### src/rtl/dsp_mem_stage_if.sv
// Handshake, operand, memory-bank and write-back signals of the DSP memory-access stage.
// master = pipeline/memory side, slave = dsp_mem_stage.
interface dsp_mem_stage_if #(
  parameter int DATA_W    = 16,
  parameter int ADDR_W    = 15,
  parameter int NUM_BANKS = 2
);
  logic                        in_valid;
  logic                        in_ready;
  logic [2:0]                  mem_mode;
  logic [DATA_W-1:0]           data_s1;
  logic [DATA_W-1:0]           data_s2;
  logic [DATA_W-1:0]           alu_result;
  logic                        wb_req;
  logic [NUM_BANKS-1:0]        mem_rd_en;
  logic [ADDR_W-1:0]           mem_rd_addr;
  logic [NUM_BANKS*DATA_W-1:0] mem_rd_data;
  logic [NUM_BANKS-1:0]        mem_wr_en;
  logic [ADDR_W-1:0]           mem_wr_addr;
  logic [DATA_W-1:0]           mem_wr_data;
  logic [DATA_W-1:0]           wb_data;
  logic                        rf_wr_en;
  logic                        err;

  modport master (
    output in_valid, mem_mode, data_s1, data_s2, alu_result, wb_req, mem_rd_data,
    input  in_ready, mem_rd_en, mem_rd_addr, mem_wr_en, mem_wr_addr, mem_wr_data,
           wb_data, rf_wr_en, err
  );

  modport slave (
    input  in_valid, mem_mode, data_s1, data_s2, alu_result, wb_req, mem_rd_data,
    output in_ready, mem_rd_en, mem_rd_addr, mem_wr_en, mem_wr_addr, mem_wr_data,
           wb_data, rf_wr_en, err
  );
endinterface

### src/rtl/dsp_mem_stage.sv
// Registered memory-access stage: NONE/LD/ST/LD_IMM/RMW_ADD over NUM_BANKS sync-read banks.
// Define DSP_MEM_PERF_CNT_EN to add the saturating perf_stall_cnt output.
module dsp_mem_stage #(
  parameter int DATA_W    = 16,
  parameter int ADDR_W    = 15,
  parameter int NUM_BANKS = 2
) (
  input  logic        clk,
  input  logic        rst,
  dsp_mem_stage_if.slave bus
`ifdef DSP_MEM_PERF_CNT_EN
  ,
  output logic [31:0] perf_stall_cnt
`endif
);
  localparam int BANK_BITS = (NUM_BANKS > 1) ? $clog2(NUM_BANKS) : 0;
  localparam int SEL_W     = (BANK_BITS > 0) ? BANK_BITS : 1;

  localparam logic [2:0] MODE_NONE = 3'd0;
  localparam logic [2:0] MODE_LD   = 3'd1;
  localparam logic [2:0] MODE_ST   = 3'd2;
  localparam logic [2:0] MODE_LDI  = 3'd3;
  localparam logic [2:0] MODE_RMW  = 3'd4;

  typedef enum logic [1:0] {IDLE, LD_WAIT, RMW_WAIT, RMW_WR} state_e;

  state_e               state_q;
  logic [SEL_W-1:0]     bankIn;
  logic [SEL_W-1:0]     bank_q;
  logic [ADDR_W-1:0]    addr_q;
  logic [DATA_W-1:0]    addend_q;
  logic [DATA_W-1:0]    rmwData_q;
  logic [NUM_BANKS-1:0] rmwWrEn_q;
  logic [DATA_W-1:0]    wbData_q;
  logic                 rfWrEn_q;
  logic                 err_q;
  logic                 accept;
  logic [NUM_BANKS-1:0] hotIn;
  logic [NUM_BANKS-1:0] hotQ;
  logic [DATA_W-1:0]    rdSel;
  logic [DATA_W-1:0]    sum;
  logic                 unusedS1;

  generate
    if (BANK_BITS > 0) begin : g_bank
      assign bankIn = bus.data_s1[ADDR_W +: BANK_BITS];
    end else begin : g_nobank
      assign bankIn = '0;
    end
  endgenerate

  assign unusedS1 = ^bus.data_s1;

  assign bus.in_ready = (state_q == IDLE) && !rst;
  assign accept       = bus.in_valid && bus.in_ready;
  assign hotIn        = NUM_BANKS'(1) << bankIn;
  assign hotQ         = NUM_BANKS'(1) << bank_q;
  assign rdSel        = bus.mem_rd_data[int'(bank_q)*DATA_W +: DATA_W];
  assign sum          = rdSel + addend_q;

  // Accept-cycle accesses are combinational; the RMW write comes from registers instead.
  assign bus.mem_rd_en   = (accept && (bus.mem_mode == MODE_LD || bus.mem_mode == MODE_RMW))
                           ? hotIn : '0;
  assign bus.mem_rd_addr = bus.data_s1[ADDR_W-1:0];
  assign bus.mem_wr_en   = (accept && bus.mem_mode == MODE_ST) ? hotIn : rmwWrEn_q;
  assign bus.mem_wr_addr = (state_q == RMW_WR) ? addr_q : bus.data_s1[ADDR_W-1:0];
  assign bus.mem_wr_data = (state_q == RMW_WR) ? rmwData_q : bus.data_s2;

  assign bus.wb_data  = wbData_q;
  assign bus.rf_wr_en = rfWrEn_q;
  assign bus.err      = err_q;

  always_ff @(posedge clk or posedge rst) begin
    if (rst) begin
      state_q   <= IDLE;
      bank_q    <= '0;
      addr_q    <= '0;
      addend_q  <= '0;
      rmwData_q <= '0;
      rmwWrEn_q <= '0;
      wbData_q  <= '0;
      rfWrEn_q  <= 1'b0;
      err_q     <= 1'b0;
    end else begin
      rfWrEn_q  <= 1'b0;
      rmwWrEn_q <= '0;
      case (state_q)
        IDLE: begin
          if (accept) begin
            case (bus.mem_mode)
              MODE_NONE: begin
                rfWrEn_q <= bus.wb_req;
                if (bus.wb_req) wbData_q <= bus.alu_result;
              end
              MODE_LD: begin
                bank_q  <= bankIn;
                state_q <= LD_WAIT;
              end
              MODE_ST: ;
              MODE_LDI: begin
                rfWrEn_q <= 1'b1;
                wbData_q <= bus.data_s2;
              end
              MODE_RMW: begin
                bank_q   <= bankIn;
                addr_q   <= bus.data_s1[ADDR_W-1:0];
                addend_q <= bus.data_s2;
                state_q  <= RMW_WAIT;
              end
              default: err_q <= 1'b1;
            endcase
          end
        end
        LD_WAIT: begin
          wbData_q <= rdSel;
          rfWrEn_q <= 1'b1;
          state_q  <= IDLE;
        end
        // Sum is registered once and feeds both the bank write and the write-back.
        RMW_WAIT: begin
          rmwData_q <= sum;
          rmwWrEn_q <= hotQ;
          wbData_q  <= sum;
          rfWrEn_q  <= 1'b1;
          state_q   <= RMW_WR;
        end
        RMW_WR:  state_q <= IDLE;
        default: state_q <= IDLE;
      endcase
    end
  end

`ifdef DSP_MEM_PERF_CNT_EN
  logic [31:0] stallCnt_q;

  always_ff @(posedge clk or posedge rst) begin
    if (rst) begin
      stallCnt_q <= '0;
    end else if (bus.in_valid && !bus.in_ready && (stallCnt_q != 32'hFFFF_FFFF)) begin
      stallCnt_q <= stallCnt_q + 32'd1;
    end
  end

  assign perf_stall_cnt = stallCnt_q;
`endif
endmodule
### src/flat_wrapper.sv
// flat-port wrapper written by rule: the top's interface ports become plain ports
module dsp_mem_stage_flat 
#(
  parameter int DATA_W    = 16,
  parameter int ADDR_W    = 15,
  parameter int NUM_BANKS = 2
)
  (clk, rst, bus_in_valid, bus_mem_mode, bus_data_s1, bus_data_s2, bus_alu_result, bus_wb_req, bus_mem_rd_data, bus_in_ready, bus_mem_rd_en, bus_mem_rd_addr, bus_mem_wr_en, bus_mem_wr_addr, bus_mem_wr_data, bus_wb_data, bus_rf_wr_en, bus_err);
  dsp_mem_stage_if #(.DATA_W(DATA_W), .ADDR_W(ADDR_W), .NUM_BANKS(NUM_BANKS)) bus_i ();
  input  logic clk;
  input  logic rst;
  input wire logic [$bits(bus_i.in_valid)-1:0] bus_in_valid;
  input wire logic [$bits(bus_i.mem_mode)-1:0] bus_mem_mode;
  input wire logic [$bits(bus_i.data_s1)-1:0] bus_data_s1;
  input wire logic [$bits(bus_i.data_s2)-1:0] bus_data_s2;
  input wire logic [$bits(bus_i.alu_result)-1:0] bus_alu_result;
  input wire logic [$bits(bus_i.wb_req)-1:0] bus_wb_req;
  input wire logic [$bits(bus_i.mem_rd_data)-1:0] bus_mem_rd_data;
  output wire logic [$bits(bus_i.in_ready)-1:0] bus_in_ready;
  output wire logic [$bits(bus_i.mem_rd_en)-1:0] bus_mem_rd_en;
  output wire logic [$bits(bus_i.mem_rd_addr)-1:0] bus_mem_rd_addr;
  output wire logic [$bits(bus_i.mem_wr_en)-1:0] bus_mem_wr_en;
  output wire logic [$bits(bus_i.mem_wr_addr)-1:0] bus_mem_wr_addr;
  output wire logic [$bits(bus_i.mem_wr_data)-1:0] bus_mem_wr_data;
  output wire logic [$bits(bus_i.wb_data)-1:0] bus_wb_data;
  output wire logic [$bits(bus_i.rf_wr_en)-1:0] bus_rf_wr_en;
  output wire logic [$bits(bus_i.err)-1:0] bus_err;
  assign bus_i.in_valid = bus_in_valid;
  assign bus_i.mem_mode = bus_mem_mode;
  assign bus_i.data_s1 = bus_data_s1;
  assign bus_i.data_s2 = bus_data_s2;
  assign bus_i.alu_result = bus_alu_result;
  assign bus_i.wb_req = bus_wb_req;
  assign bus_i.mem_rd_data = bus_mem_rd_data;
  assign bus_in_ready = bus_i.in_ready;
  assign bus_mem_rd_en = bus_i.mem_rd_en;
  assign bus_mem_rd_addr = bus_i.mem_rd_addr;
  assign bus_mem_wr_en = bus_i.mem_wr_en;
  assign bus_mem_wr_addr = bus_i.mem_wr_addr;
  assign bus_mem_wr_data = bus_i.mem_wr_data;
  assign bus_wb_data = bus_i.wb_data;
  assign bus_rf_wr_en = bus_i.rf_wr_en;
  assign bus_err = bus_i.err;
  dsp_mem_stage #(.DATA_W(DATA_W), .ADDR_W(ADDR_W), .NUM_BANKS(NUM_BANKS)) u_core (.clk(clk), .rst(rst), .bus(bus_i));
endmodule
### config.mk
export PLATFORM = ihp-sg13g2
export DESIGN_NAME = dsp_mem_stage_flat
export DESIGN_NICKNAME = d
export VERILOG_FILES = /design/src/rtl/dsp_mem_stage_if.sv /design/src/rtl/dsp_mem_stage.sv /design/src/flat_wrapper.sv
export SDC_FILE = /design/constraint.sdc
export NUM_CORES = 1
export LEC_CHECK = 0
export BUFFER_PORTS_ARGS = -buffer_cell sg13g2_buf_2
export CAP_MARGIN = 20
export CORE_ASPECT_RATIO = 0.5
export CORE_MARGIN = 18
export CORE_UTILIZATION = 35
export DETAILED_ROUTE_END_ITERATION = 12
export GPL_ROUTABILITY_DRIVEN = 0
export PLACE_DENSITY = 0.56
export SYNTH_ARGS = -nofsm -noshare
export SYNTH_HDL_FRONTEND = slang
export SYNTH_SLANG_ARGS = --single-unit
export TNS_END_PERCENT = 1
### constraint.sdc
create_clock -name clk -period 3.3 [get_ports clk]
set_input_delay 0.165 -clock clk [delete_from_list [all_inputs] [get_ports clk]]
set_output_delay 0.165 -clock clk [all_outputs]
set_load 0.01 [all_outputs]
[Word-level counts from Yosys, hierarchy flattened]
Index checks and enable logic that the tools add are counted.
Storage, ports and cells
  flip-flop bits (word level): 70
  latch bits: 0
  memory bits (writable): 0
  bits in read-only memories: 0
  bits of input ports: 87
  output and inout port bits: 69
  logic and storage cells: 58
  memories: 0
Operators by class
  $add $sub $neg: 1
  multipliers: 0
  div/mod/pow operators: 0
  $lt $le $gt $ge: 0
  equality and inequality tests: 11
  shifts and indexed selects: 3
  multiplexer cells: 15
  bitwise logic cells: 1
  reductions and logical operators: 18
Operators by type and width (number)
  2-to-1 mux 16 bit: 3
  one-hot mux 16 bit (3 select lines): 1
  one-hot mux 16 bit (2 select lines): 1
  variable part select 32 x 6 -> 16 bit: 1
  adder 16 bit: 1
  2-to-1 mux 15 bit: 1
  != test 3 bit, second input constant: 3
  AND reduction 3 bit: 3
  2-to-1 mux 2 bit: 4
  == test 3 x 2 -> 1 bit, second input constant: 2
  one-hot mux 2 bit (3 select lines): 1
  OR reduction 2 bit: 3
  OR reduction 5 bit: 1
  == test 2 bit, second input constant: 2
  logical AND 1 bit: 4
  one-hot mux 1 bit (2 select lines): 2
  one-hot mux 2 bit (2 select lines): 1
  AND reduction 4 bit: 1
  << shifter 1 x 1 -> 2 bit, first input constant: 2
  == test 3 x 1 -> 1 bit, second input constant: 1
  == test 3 bit, second input constant: 1
  logical NOT 3 bit: 1
  nonzero test 3 bit: 1
  == test 2 x 1 -> 1 bit, second input constant: 1
  other kinds (7): 7

[Depth between registers and ports, before layout]
Gate-level depths: netlist (run 1).
  depth after elaboration: 5
  gate-level depth with buffers: 13
  depth with buffers taken out: 10

[Least setup slack after synthesis (run 1)]
Ideal clock, no wire load.
  path kind: flip-flop to flip-flop
  start point: register u_core.bank_q
  end point: register u_core.wbData_q[14] (netlist: u_core.bus.wb_data[14])
  setup time: 139 ps
  data arrival time: 1681 ps
  path slack: 1480 ps
  stages on the path, launching flop included: 13
  clock period less this slack: 1820 ps
  path through: dfrbpq_1 > buf_16 > buf_16 > mux2_2 > a22oi_1 > nor2_2 > or3_1 > a221oi_1 > a221oi_1 > nor2_1 > xnor2_1 > a21o_1 > a221oi_1
On the way
  longest elaborated chain between the ends: 3
Ends and longest elaborated chain
  start: declaration: line dsp_mem_stage.sv:29  | logic [SEL_W-1:0] bank_q;
  start signal: assignment: line dsp_mem_stage.sv:96  | bank_q <= bankIn;
  start signal: assignment: line dsp_mem_stage.sv:105  | bank_q <= bankIn;
  variable part select 32 x 6 -> 16 bit *: line dsp_mem_stage.sv:58  | assign rdSel = bus.mem_rd_data[int'(bank_q)*DATA_W +: DATA_W];
  adder 16 bit: line dsp_mem_stage.sv:59  | assign sum = rdSel + addend_q;
  one-hot mux 16 bit (3 select lines) *: line dsp_mem_stage.sv:87  | case (state_q)
  end signal: assignment: line dsp_mem_stage.sv:93  | if (bus.wb_req) wbData_q <= bus.alu_result;
  end signal: assignment: line dsp_mem_stage.sv:102  | wbData_q <= bus.data_s2;
  end signal: assignment: line dsp_mem_stage.sv:115  | wbData_q <= rdSel;
  end: declaration: line dsp_mem_stage.sv:34  | logic [DATA_W-1:0] wbData_q;
Every way passes the cells marked *; elsewhere a longest branch is shown, timed or not.
A chain may end at the register's enable or synchronous reset.

[Final worst setup path (run 1)]
Same ends and word-level chain as after synthesis.

==> results of run 1 <==
worst register-to-register path, stage by stage (launching register included):
cell and delay (ns):
dfrbpq_1 0.24, buf_1 0.22, mux2_2 0.25, a22oi_1 0.12, a22oi_1 0.14, or3_1 0.20
a221oi_1 0.30, a221oi_1 0.26, nor2_1 0.12, xnor2_1 0.12, a21o_1 0.13, a221oi_1 0.11
through the flow:
stage / hold WS [ns] / area (sq um) / cells / total power [uW]
6_report: 0.0752 / 10700 / 714 / 4460
4_1_cts: 0.0543 / 10700 / 714 / 4490
3_3_place_gp: 0.272 / 9930 / 687 / 3400
3_5_place_dp: 0.278 / 9930 / 687 / 3420
5_1_grt: 0.0470 / 10700 / 714 / 4720
2_1_floorplan: 0.262 / 8760 / 540 / 3030
flip-flops by register name, summed over array words and instances, names as in the netlist:
register             cells
u_core.addend_q         16
u_core.bus.wb_data      16
u_core.rmwData_q        16
u_core.addr_q           15
u_core.rmwWrEn_q         2
u_core.state_q           2
u_core.bank_q            1
u_core.bus.err           1
u_core.bus.rf_wr_en      1
power breakdown:
part           total [uW]  switching, uW  internal [uW]
Clock                1060            322            734
Sequential           1860            180           1680
Combinational        1550            833            714
layout by cell type (no fill, tap or decap), drive strengths merged:
cell type and instances:
buf 214, mux2 104, dfrbpq 70, nor2 62
o21ai 54, nand2 48, a21oi 40, inv 28
xnor2 22, a21o 11, nand2b 11, a22oi 7
a221oi 7, nand3 6, nor2b 5, and2 5
xor2 5, nor3 4, nand3b 3, or3 3
or2 2, and3 1, or4 1, nor4 1
per-layer routing:
| layer | vias up | share of wire [%] | track usage, % |
|---|---|---|---|
| Metal2 | 2002 | 57 | 19.0 |
| Metal3 | 53 | 42 | 11.7 |
| Metal5 | - | 0 | 0 |
| Metal4 | 0 | 1.1 | 0 |
| Metal1 | 2249 | - | - |
kinds of logic after synthesis:
| group | count (synthesis) | share of synthesized area (%) |
|---|---|---|
| and+or+nand+nor | 152 | 13.9 |
| AOI/OAI and AO/OA | 119 | 13.4 |
| muxes | 104 | 21.9 |
| DFF | 70 | 39.1 |
| buffers and inverters | 68 | 7.29 |
| xor gates and xnor gates | 27 | 4.47 |
final cells by class:
cell class	instances	area [sq um]	area share, %
clock buffers	17	749	6.98
inverters	18	98.0	0.913
multi-input cells	402	4690	43.7
flip-flops and latches	70	3430	31.9
clock inverters	10	54.4	0.507
repair buffers	197	1710	15.9
final timing paths:
| path | start | cells after the start | endpoint | slack (ns) |
|---|---|---|---|---|
| worst max-delay path | u_core.bank_q | 11 | u_core.bus.wb_data[14] | 0.94 |
| worst min-delay path | bus_data_s1[4] | 2 | u_core.addr_q[4] | 0.08 |
| worst max register to register | u_core.bank_q | 11 | u_core.bus.wb_data[14] | 0.94 |
| worst min register to register | u_core.rmwData_q[6] | 2 | u_core.rmwData_q[6] | 0.28 |
| max in group asynchronous | rst | 5 | u_core.bus.wb_data[8] | 2.38 |
| min in group asynchronous | rst | 3 | u_core.addr_q[4] | 0.31 |
==> metrics.txt, run 1 <==
CP delay by family, top compound AO/OA/AOI/OAI gates; wire per inst 30.8 um; GRT Total Usage 7.45%; RSZ-0062 raised after global routing no; routed length on Metal4 240 um; Commonest cells post-synth mux2_1 (89), dfrbpq_1 (70), nor2_1 (61), o21ai_1 (54), nand2_1 (48); failing checks max-fanout violations; crit end category flip-flop; postcts setup bufs 0; # diodes 0; root buffer cell buf_8; DRT antenna net count 0; remaining global-route overflow 0; Setup WS post-layout 0.943 ns; length of routed Metal3 wiring 9230 um; synthesized area 8760 sq um; DP HPWL approximately 18000 um; DIE AREA 38400 sq um; # fillers 1526; top cells by area, synth dfrbpq_1 (39%), mux2_1 (18%), o21ai_1 (5.6%); total I/O pin count around 160; crit path kind flip-flop to flip-flop; Worst slew margin 87.3%; critical path data required time 3.45 ns; Clock Sink Count 70; final setup fails 0; Tapcell Cnt 0; top cell type's share of synthesized area 39.1%; initial antenna violation count 0; Initial Util a little over a third; post-synthesis area per instance between 15 and 20 sq um; count leader, synth mux2_1; Total Wirelength 22000 um; Core Region about 24000 sq um; Worst-Margin Slew 0.319 ns; Top cell by count, worst path a221oi_1; Hold Path Class input port to flip-flop; largest net degree at the start of global routing 17; Die Ht 148 um; Post-Syn Instances 540; Synth area leader dfrbpq_1; Pins Over Slew Limit 0; VDD IR max 5.17 mV; Bufs on Longest Clock Path 2; Rows 29; Clock Pin Slew Worst Setup and Hold Paths about 0.030 ns; die width 260 um; H-tree levels 4; Fmax 0.424 GHz; Layout Nets 793; CTS-repair resized insts 0; CP max FO 8; worst skew pair latency 0.30 ns; first-pass GRT wire length 32300 um; I/O Buffers between 150 and 200; Post-synth top flop dfrbpq_1; initial DRC count about 210; CTS tree built; Vias ~4300; hold buffer count at CTS 0; CTS buffer count 17; Metal2 Wirelength ~12000 um; synth-to-layout area growth 22.5%; outcome finished with violations; DRC viols 0; DRT Pass-1 Iters 4; vias per std cell 6.03; final hold viol count 0; CP cell instances buf_1 > mux2_2 > a22oi_1 > a22oi_1 > or3_1 > a221oi_1 > a221oi_1 > nor2_1 > xnor2_1 > a21o_1 > a221oi_1; crit-path max cell delay 0.30 ns; Slowest-stage cell, CP a221oi_1; Synth Register Bits 70; Unique masters post-synth 30; register area share after synthesis 39.1%; final core occ around 44%; crit share post-route 71.4%; max-fanout violation count 1; static leakage 0.924 uW; Post-Syn Nets 627; Buffers & Inverters on Critical Path 1; crit start category flip-flop; Setup TNS 0 ns; pre-CTS setup slack 0.937 ns; share of layout cells above drive strength 1 between 20% and 30%; Max Clock Skew 0.00415 ns; Final min period 2.36 ns; Yosys Warn Count 1; maxcap violations 0; crit path DAT ~2.5 ns; Power Dens Cells 416 nW/um^2; vias in the first global route 4568
Power figures use the tool's default switching activity.
==> run 2: changes to the inputs <==
--- a/config.mk
+++ b/config.mk
@@ -12,7 +12,7 @@
 export CORE_UTILIZATION = 35
 export DETAILED_ROUTE_END_ITERATION = 12
 export GPL_ROUTABILITY_DRIVEN = 0
-export PLACE_DENSITY = 0.56
+export PLACE_DENSITY = 0.58
 export SYNTH_ARGS = -nofsm -noshare
 export SYNTH_HDL_FRONTEND = slang
 export SYNTH_SLANG_ARGS = --single-unit
==> constraint.sdc (replaced) <==
create_clock -name clk -period 1.9 [get_ports clk]
set_input_delay 0.095 -clock clk [delete_from_list [all_inputs] [get_ports clk]]
set_output_delay 0.095 -clock clk [all_outputs]
set_load 0.01 [all_outputs]
==> run 2 against run 1 <==
Net effect: the flow finishes with violations (max-fanout violations, negative setup slack); sequential cell count unchanged; clock power increased by 72%; global-route usage increased by 0.30 points; cell count increased by 9.9%; total power increased by 81%; critical endpoint unchanged; highest routed layer is now Metal5.
==> metrics.txt, run 2 (synthesized netlist as in run 1, its figures left out) <==
wire per inst 28.6 um (-7.1%); total I/O pin count 156 (unchanged); WHS 0.0156 ns (-0.0596 ns); most frequent cells in the layout buf_2 (160), mux2_1 (89), buf_1 (84); initial antenna violation count 0 (unchanged); vias in the first global route 4767 (+4.4%); outcome finished with violations; VDD IR max 16.6 mV (+220%); crit path kind flip-flop to flip-flop; CTS buffer count 17 (unchanged); crit start category flip-flop; largest net degree at the start of global routing 17 (unchanged); # diodes 0 (unchanged); vias per std cell 5.77 (-4.4%); Clock Sink Count 70 (unchanged); crit path from u_core.bank_q; Die Ht 148 um (unchanged); Critical Path End u_core.bus.wb_data[14]; crit share post-route 100% (+29 points); Clock Pin Slew Worst Setup and Hold Paths 0.03 ns (about the same); Non-Filler Instances 785 (+9.9%); Final min period 1.90 ns (-0.453 ns); static leakage 0.889 uW (-3.8%); CP max FO 7 (-1); die width 260 um (unchanged); Worst slew margin 88.2% (+0.94 points); H-tree levels 4 (unchanged); Core Region 24500 sq um (unchanged); DRC viols 0 (unchanged); failing checks max-fanout violations, negative setup slack; worst reg2reg path depth 12 (+1); flop-to-flop setup slack -0.004 ns (-0.95 ns); Pins Over Slew Limit 0 (unchanged); DRT Pass-1 Iters 5 (+1); placed insts 729 (+6.1%); DIE AREA 38400 sq um (unchanged); Power Dens Cells 701 nW/um^2 (+68%); crit path DAT 2.06 ns (-0.45 ns); final core occ 47.0% (+3.2 points); CTS tree built; Hold Path Depth 2 (unchanged); Worst-Margin Slew 0.296 ns (-0.0236 ns); worst skew pair latency 0.29 ns (about the same); crit end category flip-flop; final setup fails 1 (+1); I/O Buffers 155 (unchanged); Fmax 0.525 GHz (+24%); Layout Nets 864 (+9.0%); Total Wirelength 22400 um (+2.1%); first-pass GRT wire length 33600 um (+4.1%); synth-to-layout area growth 31.4%; commonest non-fill, non-tap cell in the layout buf_2; Vias 4526 (+5.2%); GRT Total Usage 7.75% (+0.30 points); critical path data required time 2.05 ns (-1.40 ns); Rows 29 (unchanged); initial DRC count 269 (+26%); maxcap violations 0 (unchanged); Initial Util 35.8% (unchanged); Max Clock Skew 0.00537 ns (+0.00123 ns); Hold Path Class input port to flip-flop; RR Endpoint u_core.bus.wb_data[14]; remaining global-route overflow 0 (unchanged); max-fanout violation count 1 (unchanged); root buffer cell buf_8; Design Power 8060 uW (+81%); Bufs on Longest Clock Path 2 (unchanged); share of layout cells above drive strength 1 26.0% (-0.34 points); Tapcell Cnt 0 (unchanged); Setup TNS -0.00438 ns (-0.00438 ns); Setup WS post-layout -0.00438 ns (-0.947 ns); DP HPWL 18200 um (+1.2%); RSZ-0062 raised after global routing yes; R2R Path Start u_core.bank_q; DRT antenna net count 0 (unchanged); final hold viol count 0 (unchanged)
-- run 2: metrics by stage --
step | cell area [sq um] | setup slack, ns
6_report | 11500 | -0.00438
5_1_grt | 11500 | -0.139
4_1_cts | 11400 | -0.0375
3_5_place_dp | 10300 | -0.0883
3_3_place_gp | 10300 | 0.0190
2_1_floorplan | 8760 | 0.0798
-- run 2: timing repair --
action / 4_1_cts / 5_1_grt
pin swaps: 8 / 11
endpoints found under the hold margin: 14 / 4
setup buffers: 9 / 2
setup endpoints to repair: 7 / 20
resized for setup: 5 / 5
hold buffers: 14 / 4
-- run 2: per-layer routing --
metal	up-vias	share of wire (%)	track usage, %	routed length [um]
Metal2	2045	56	20.2	12600
Metal4	2	3.0	0.128	664
Metal1	2390	-	-	-
Metal5	-	0.045	0	10
Metal3	89	41	11.7	9190
-- run 2: worst min path at each step --
stage,startpoint,to,slack [ns]
3_5_place_dp,u_core.bus.err,u_core.bus.err,0.27
4_1_cts,bus_data_s1[10],u_core.addr_q[10],0.0003
3_3_place_gp,u_core.rmwData_q[8],u_core.rmwData_q[8],0.27
2_1_floorplan,bus_mem_mode[2],u_core.bus.err,0.21
5_1_grt,bus_data_s1[9],u_core.addr_q[9],0.001
6_report,bus_data_s1[1],u_core.addr_q[1],0.02
-- run 2: final cells by class --
class                      count  area (sq um)
inverter                      18          98.0
multi-input combinational    402          4710
clock buffer                  17           749
sequential                    70          3430
timing repair buffer         268          2470
fill                        1467         13000
clock inverter                10          54.4
-- run 2: where the power goes --
part	internal, uW	total [uW]	switching, uW
logic	1480	3000	1520
registers	2920	3240	323
clock network	1270	1820	548
total	5670	8060	2390
-- run 2: worst max-delay path, cell delays in order (launching register included) --
cell and delay (ns):
dfrbpq_2 0.21, buf_8 0.10, mux2_2 0.19, buf_1 0.10, nor2_1 0.09, nor2_2 0.06, or3_1 0.14, a221oi_1 0.22
a221oi_1 0.20, nor2_1 0.12, xnor2_1 0.10, a21o_1 0.13, a221oi_1 0.11
==> run 3: changes to the inputs <==
--- a/config.mk
+++ b/config.mk
@@ -12,6 +12,7 @@
 export CORE_UTILIZATION = 35
 export DETAILED_ROUTE_END_ITERATION = 12
 export GPL_ROUTABILITY_DRIVEN = 0
+export MAX_ROUTING_LAYER = Metal4
 export PLACE_DENSITY = 0.58
 export SYNTH_ARGS = -nofsm -noshare
 export SYNTH_HDL_FRONTEND = slang
==> constraint.sdc (replaced) <==
create_clock -name clk -period 1.9 [get_ports clk]
set_input_delay 0.095 -clock clk [delete_from_list [all_inputs] [get_ports clk]]
set_output_delay 0.095 -clock clk [all_outputs]
set_load 0.05 [all_outputs]
==> run 3 against run 2 <==
Net effect: the run still ends with max-fanout violations, negative setup slack unresolved; utilization about the same; die area unchanged; first-iteration DRC count up 7.4%; via count down 0.22%; critical path type unchanged; largest cell class unchanged.
==> metrics.txt, run 3 (synthesized netlist as in run 1, its figures left out) <==
outcome finished with violations; failing checks max-fanout violations, negative setup slack; # diodes 0 (unchanged); final core occ 47.1% (about the same); CTS buffer count 17 (unchanged); Worst-Margin Slew 0.304 ns (+0.00815 ns); GR Metal3 Demand/Resource 11.7% (unchanged); Clock Sink Count 70 (unchanged); largest net degree at the start of global routing 17 (unchanged); crit share post-route 100% (+0.23 points); CP max FO 7 (unchanged); switch share 32.8% (+3.1 points); final setup fails 1 (unchanged); switching component of the power 2780 uW (+16%); share of layout cells above drive strength 1 26.1% (+0.13 points); Metal4 GRT Util 0.140% (+0.012 points); I/O Buffers 155 (unchanged); critical path data required time 2.05 ns (about the same); static leakage 0.888 uW (about the same); Max Clock Skew 0.00689 ns (+0.00151 ns); Power Dens Cells 734 nW/um^2 (+4.8%); total I/O pin count 156 (unchanged); WHS 0.0145 ns (-0.00109 ns); crit path kind flip-flop to flip-flop; wire per inst 28.6 um (about the same); final hold viol count 0 (unchanged); Pins Over Slew Limit 0 (unchanged); Tapcell Cnt 0 (unchanged); Worst slew margin 87.9% (-0.32 points); worst skew pair latency 0.30 ns (about the same); internal power 5680 uW (+0.20%); first-pass GRT wire length 33700 um (+0.13%); crit-path max cell delay 0.23 ns (about the same); CP cell instances buf_8 > mux2_2 > buf_1 > nor2_1 > nor2_2 > or3_1 > a221oi_1 > a221oi_1 > nor2_1 > xnor2_1 > a21o_1 > a221oi_1; Slowest-stage cell, CP a221oi_1; CTS tree built; vias in the first global route 4798 (+0.65%); synth-to-layout area growth 31.5% (about the same); vias per std cell 5.75 (-0.22%); Layout Nets 864 (unchanged); die width 260 um (unchanged); crit start category flip-flop; DRT antenna net count 0 (unchanged); initial antenna violation count 0 (unchanged); Bufs on Longest Clock Path 2 (unchanged); crit end category flip-flop; initial DRC count 289 (+7.4%); # fillers 1468 (+0.068%); Vias 4516 (-0.22%); DRT Pass-1 Iters 4 (-1); Metal2 usage 20.2% (-0.023 points); DP HPWL 18200 um (unchanged); GRT Total Usage 10.8% (+3.0 points); sequential share of power 38.3% (-1.9 points); Core Region 24500 sq um (unchanged); Rows 29 (unchanged); Fmax 0.524 GHz (-0.23%); most frequent cells in the layout buf_2 (160), mux2_1 (89), buf_1 (84); Final min period 1.91 ns (+0.00441 ns); remaining global-route overflow 0 (unchanged); crit path DAT 2.06 ns (about the same); Setup WS post-layout -0.00879 ns (-0.00441 ns); commonest non-fill, non-tap cell in the layout buf_2; Die Ht 148 um (unchanged); DIE AREA 38400 sq um (unchanged); Top cell by count, worst path a221oi_1; Comb pwr share 40.1% (+2.9 points); DRC viols 0 (unchanged); Clk network pwr share 21.5% (-1.1 points); max-fanout violation count 1 (unchanged); Clock Pin Slew Worst Setup and Hold Paths 0.03 ns (about the same); VDD IR max 16.6 mV (about the same); root buffer cell buf_8; Hold Path Class input port to flip-flop; RSZ-0062 raised after global routing yes; H-tree levels 4 (unchanged); maxcap violations 0 (unchanged); Most Used Layer, Global Route Metal2; Total Wirelength 22400 um (about the same); Initial Util 35.8% (unchanged)
-- run 3: cell count changes in the layout (fill, tap and decap cells not counted) --
cell / delta
a21oi_1: -1
a21oi_2: +1
-- run 3: repair_timing --
| item | in CTS | in global routing |
|---|---|---|
| setup buffers | 9 | 2 |
| pin swaps | 8 | 11 |
| hold buffers | 14 | 4 |
| endpoints found under the hold margin | 14 | 4 |
| resized for setup | 5 | 6 |
| setup endpoints to repair | 7 | 20 |
-- run 3: final timing paths --
kind                                startpoint                endpoint  slack, ns  depth (start not counted)
setup reg to reg                 u_core.bank_q  u_core.bus.wb_data[14]     -0.009                         12
hold / removal                  bus_data_s1[3]        u_core.addr_q[3]       0.01                          2
min in group asynchronous                  rst     u_core.rmwData_q[1]       0.11                          2
setup / recovery                 u_core.bank_q  u_core.bus.wb_data[14]     -0.009                         12
hold reg to reg            u_core.rmwData_q[9]     u_core.rmwData_q[9]       0.28                          2
max in group asynchronous                  rst     u_core.rmwData_q[9]       1.25                          4
-- run 3: metrics by stage --
stage | TNS, ns | instances | total power [uW] | setup slack [ns] | instance area (sq um)
2_1_floorplan | 0 | 540 | 5660 | 0.00743 | 8760
3_3_place_gp | 0 | 729 | 6470 | 0.0190 | 10300
3_5_place_dp | -0.140 | 729 | 6510 | -0.0883 | 10300
4_1_cts | -0.0515 | 779 | 8450 | -0.0375 | 11400
5_1_grt | -1.72 | 785 | 8950 | -0.139 | 11500
6_report | -0.00879 | 785 | 8460 | -0.00879 | 11500
-- run 3: cell type report --
type                            count  area, sq um  area share [%]
Sequential cell                    70         3430            29.8
Inverter                           18         98.0           0.851
Multi-Input combinational cell    402         4710            40.9
Clock inverter                     10         54.4           0.473
Clock buffer                       17          749            6.51
Timing Repair Buffer              268         2470            21.4
-- run 3: power groups by stage --
stage	Clock, uW	Combinational [uW]	Sequential [uW]
2_1_floorplan	0	2270	3390
3_3_place_gp	0	3220	3240
3_5_place_dp	0	3260	3250
4_1_cts	1850	3350	3240
5_1_grt	1920	3720	3310
6_report	1820	3390	3240
-- run 3: critical path, delay by kind of cell (launching register included) --
| family | cells | cell delay [ns] |
|---|---|---|
| buffers and inverters | 2 | 0.20 |
| flip-flops | 1 | 0.21 |
| AO/OA/AOI/OAI | 4 | 0.67 |
| multiplexers | 1 | 0.19 |
| AND/OR/NAND/NOR | 4 | 0.42 |
| XOR/XNOR | 1 | 0.10 |
-- run 3: routing by layer --
layer   routed length [um]  vias up
Metal5                   0        -
Metal4                 603        0
Metal3                9170       87
Metal2               12700     2041
Metal1                   -     2388
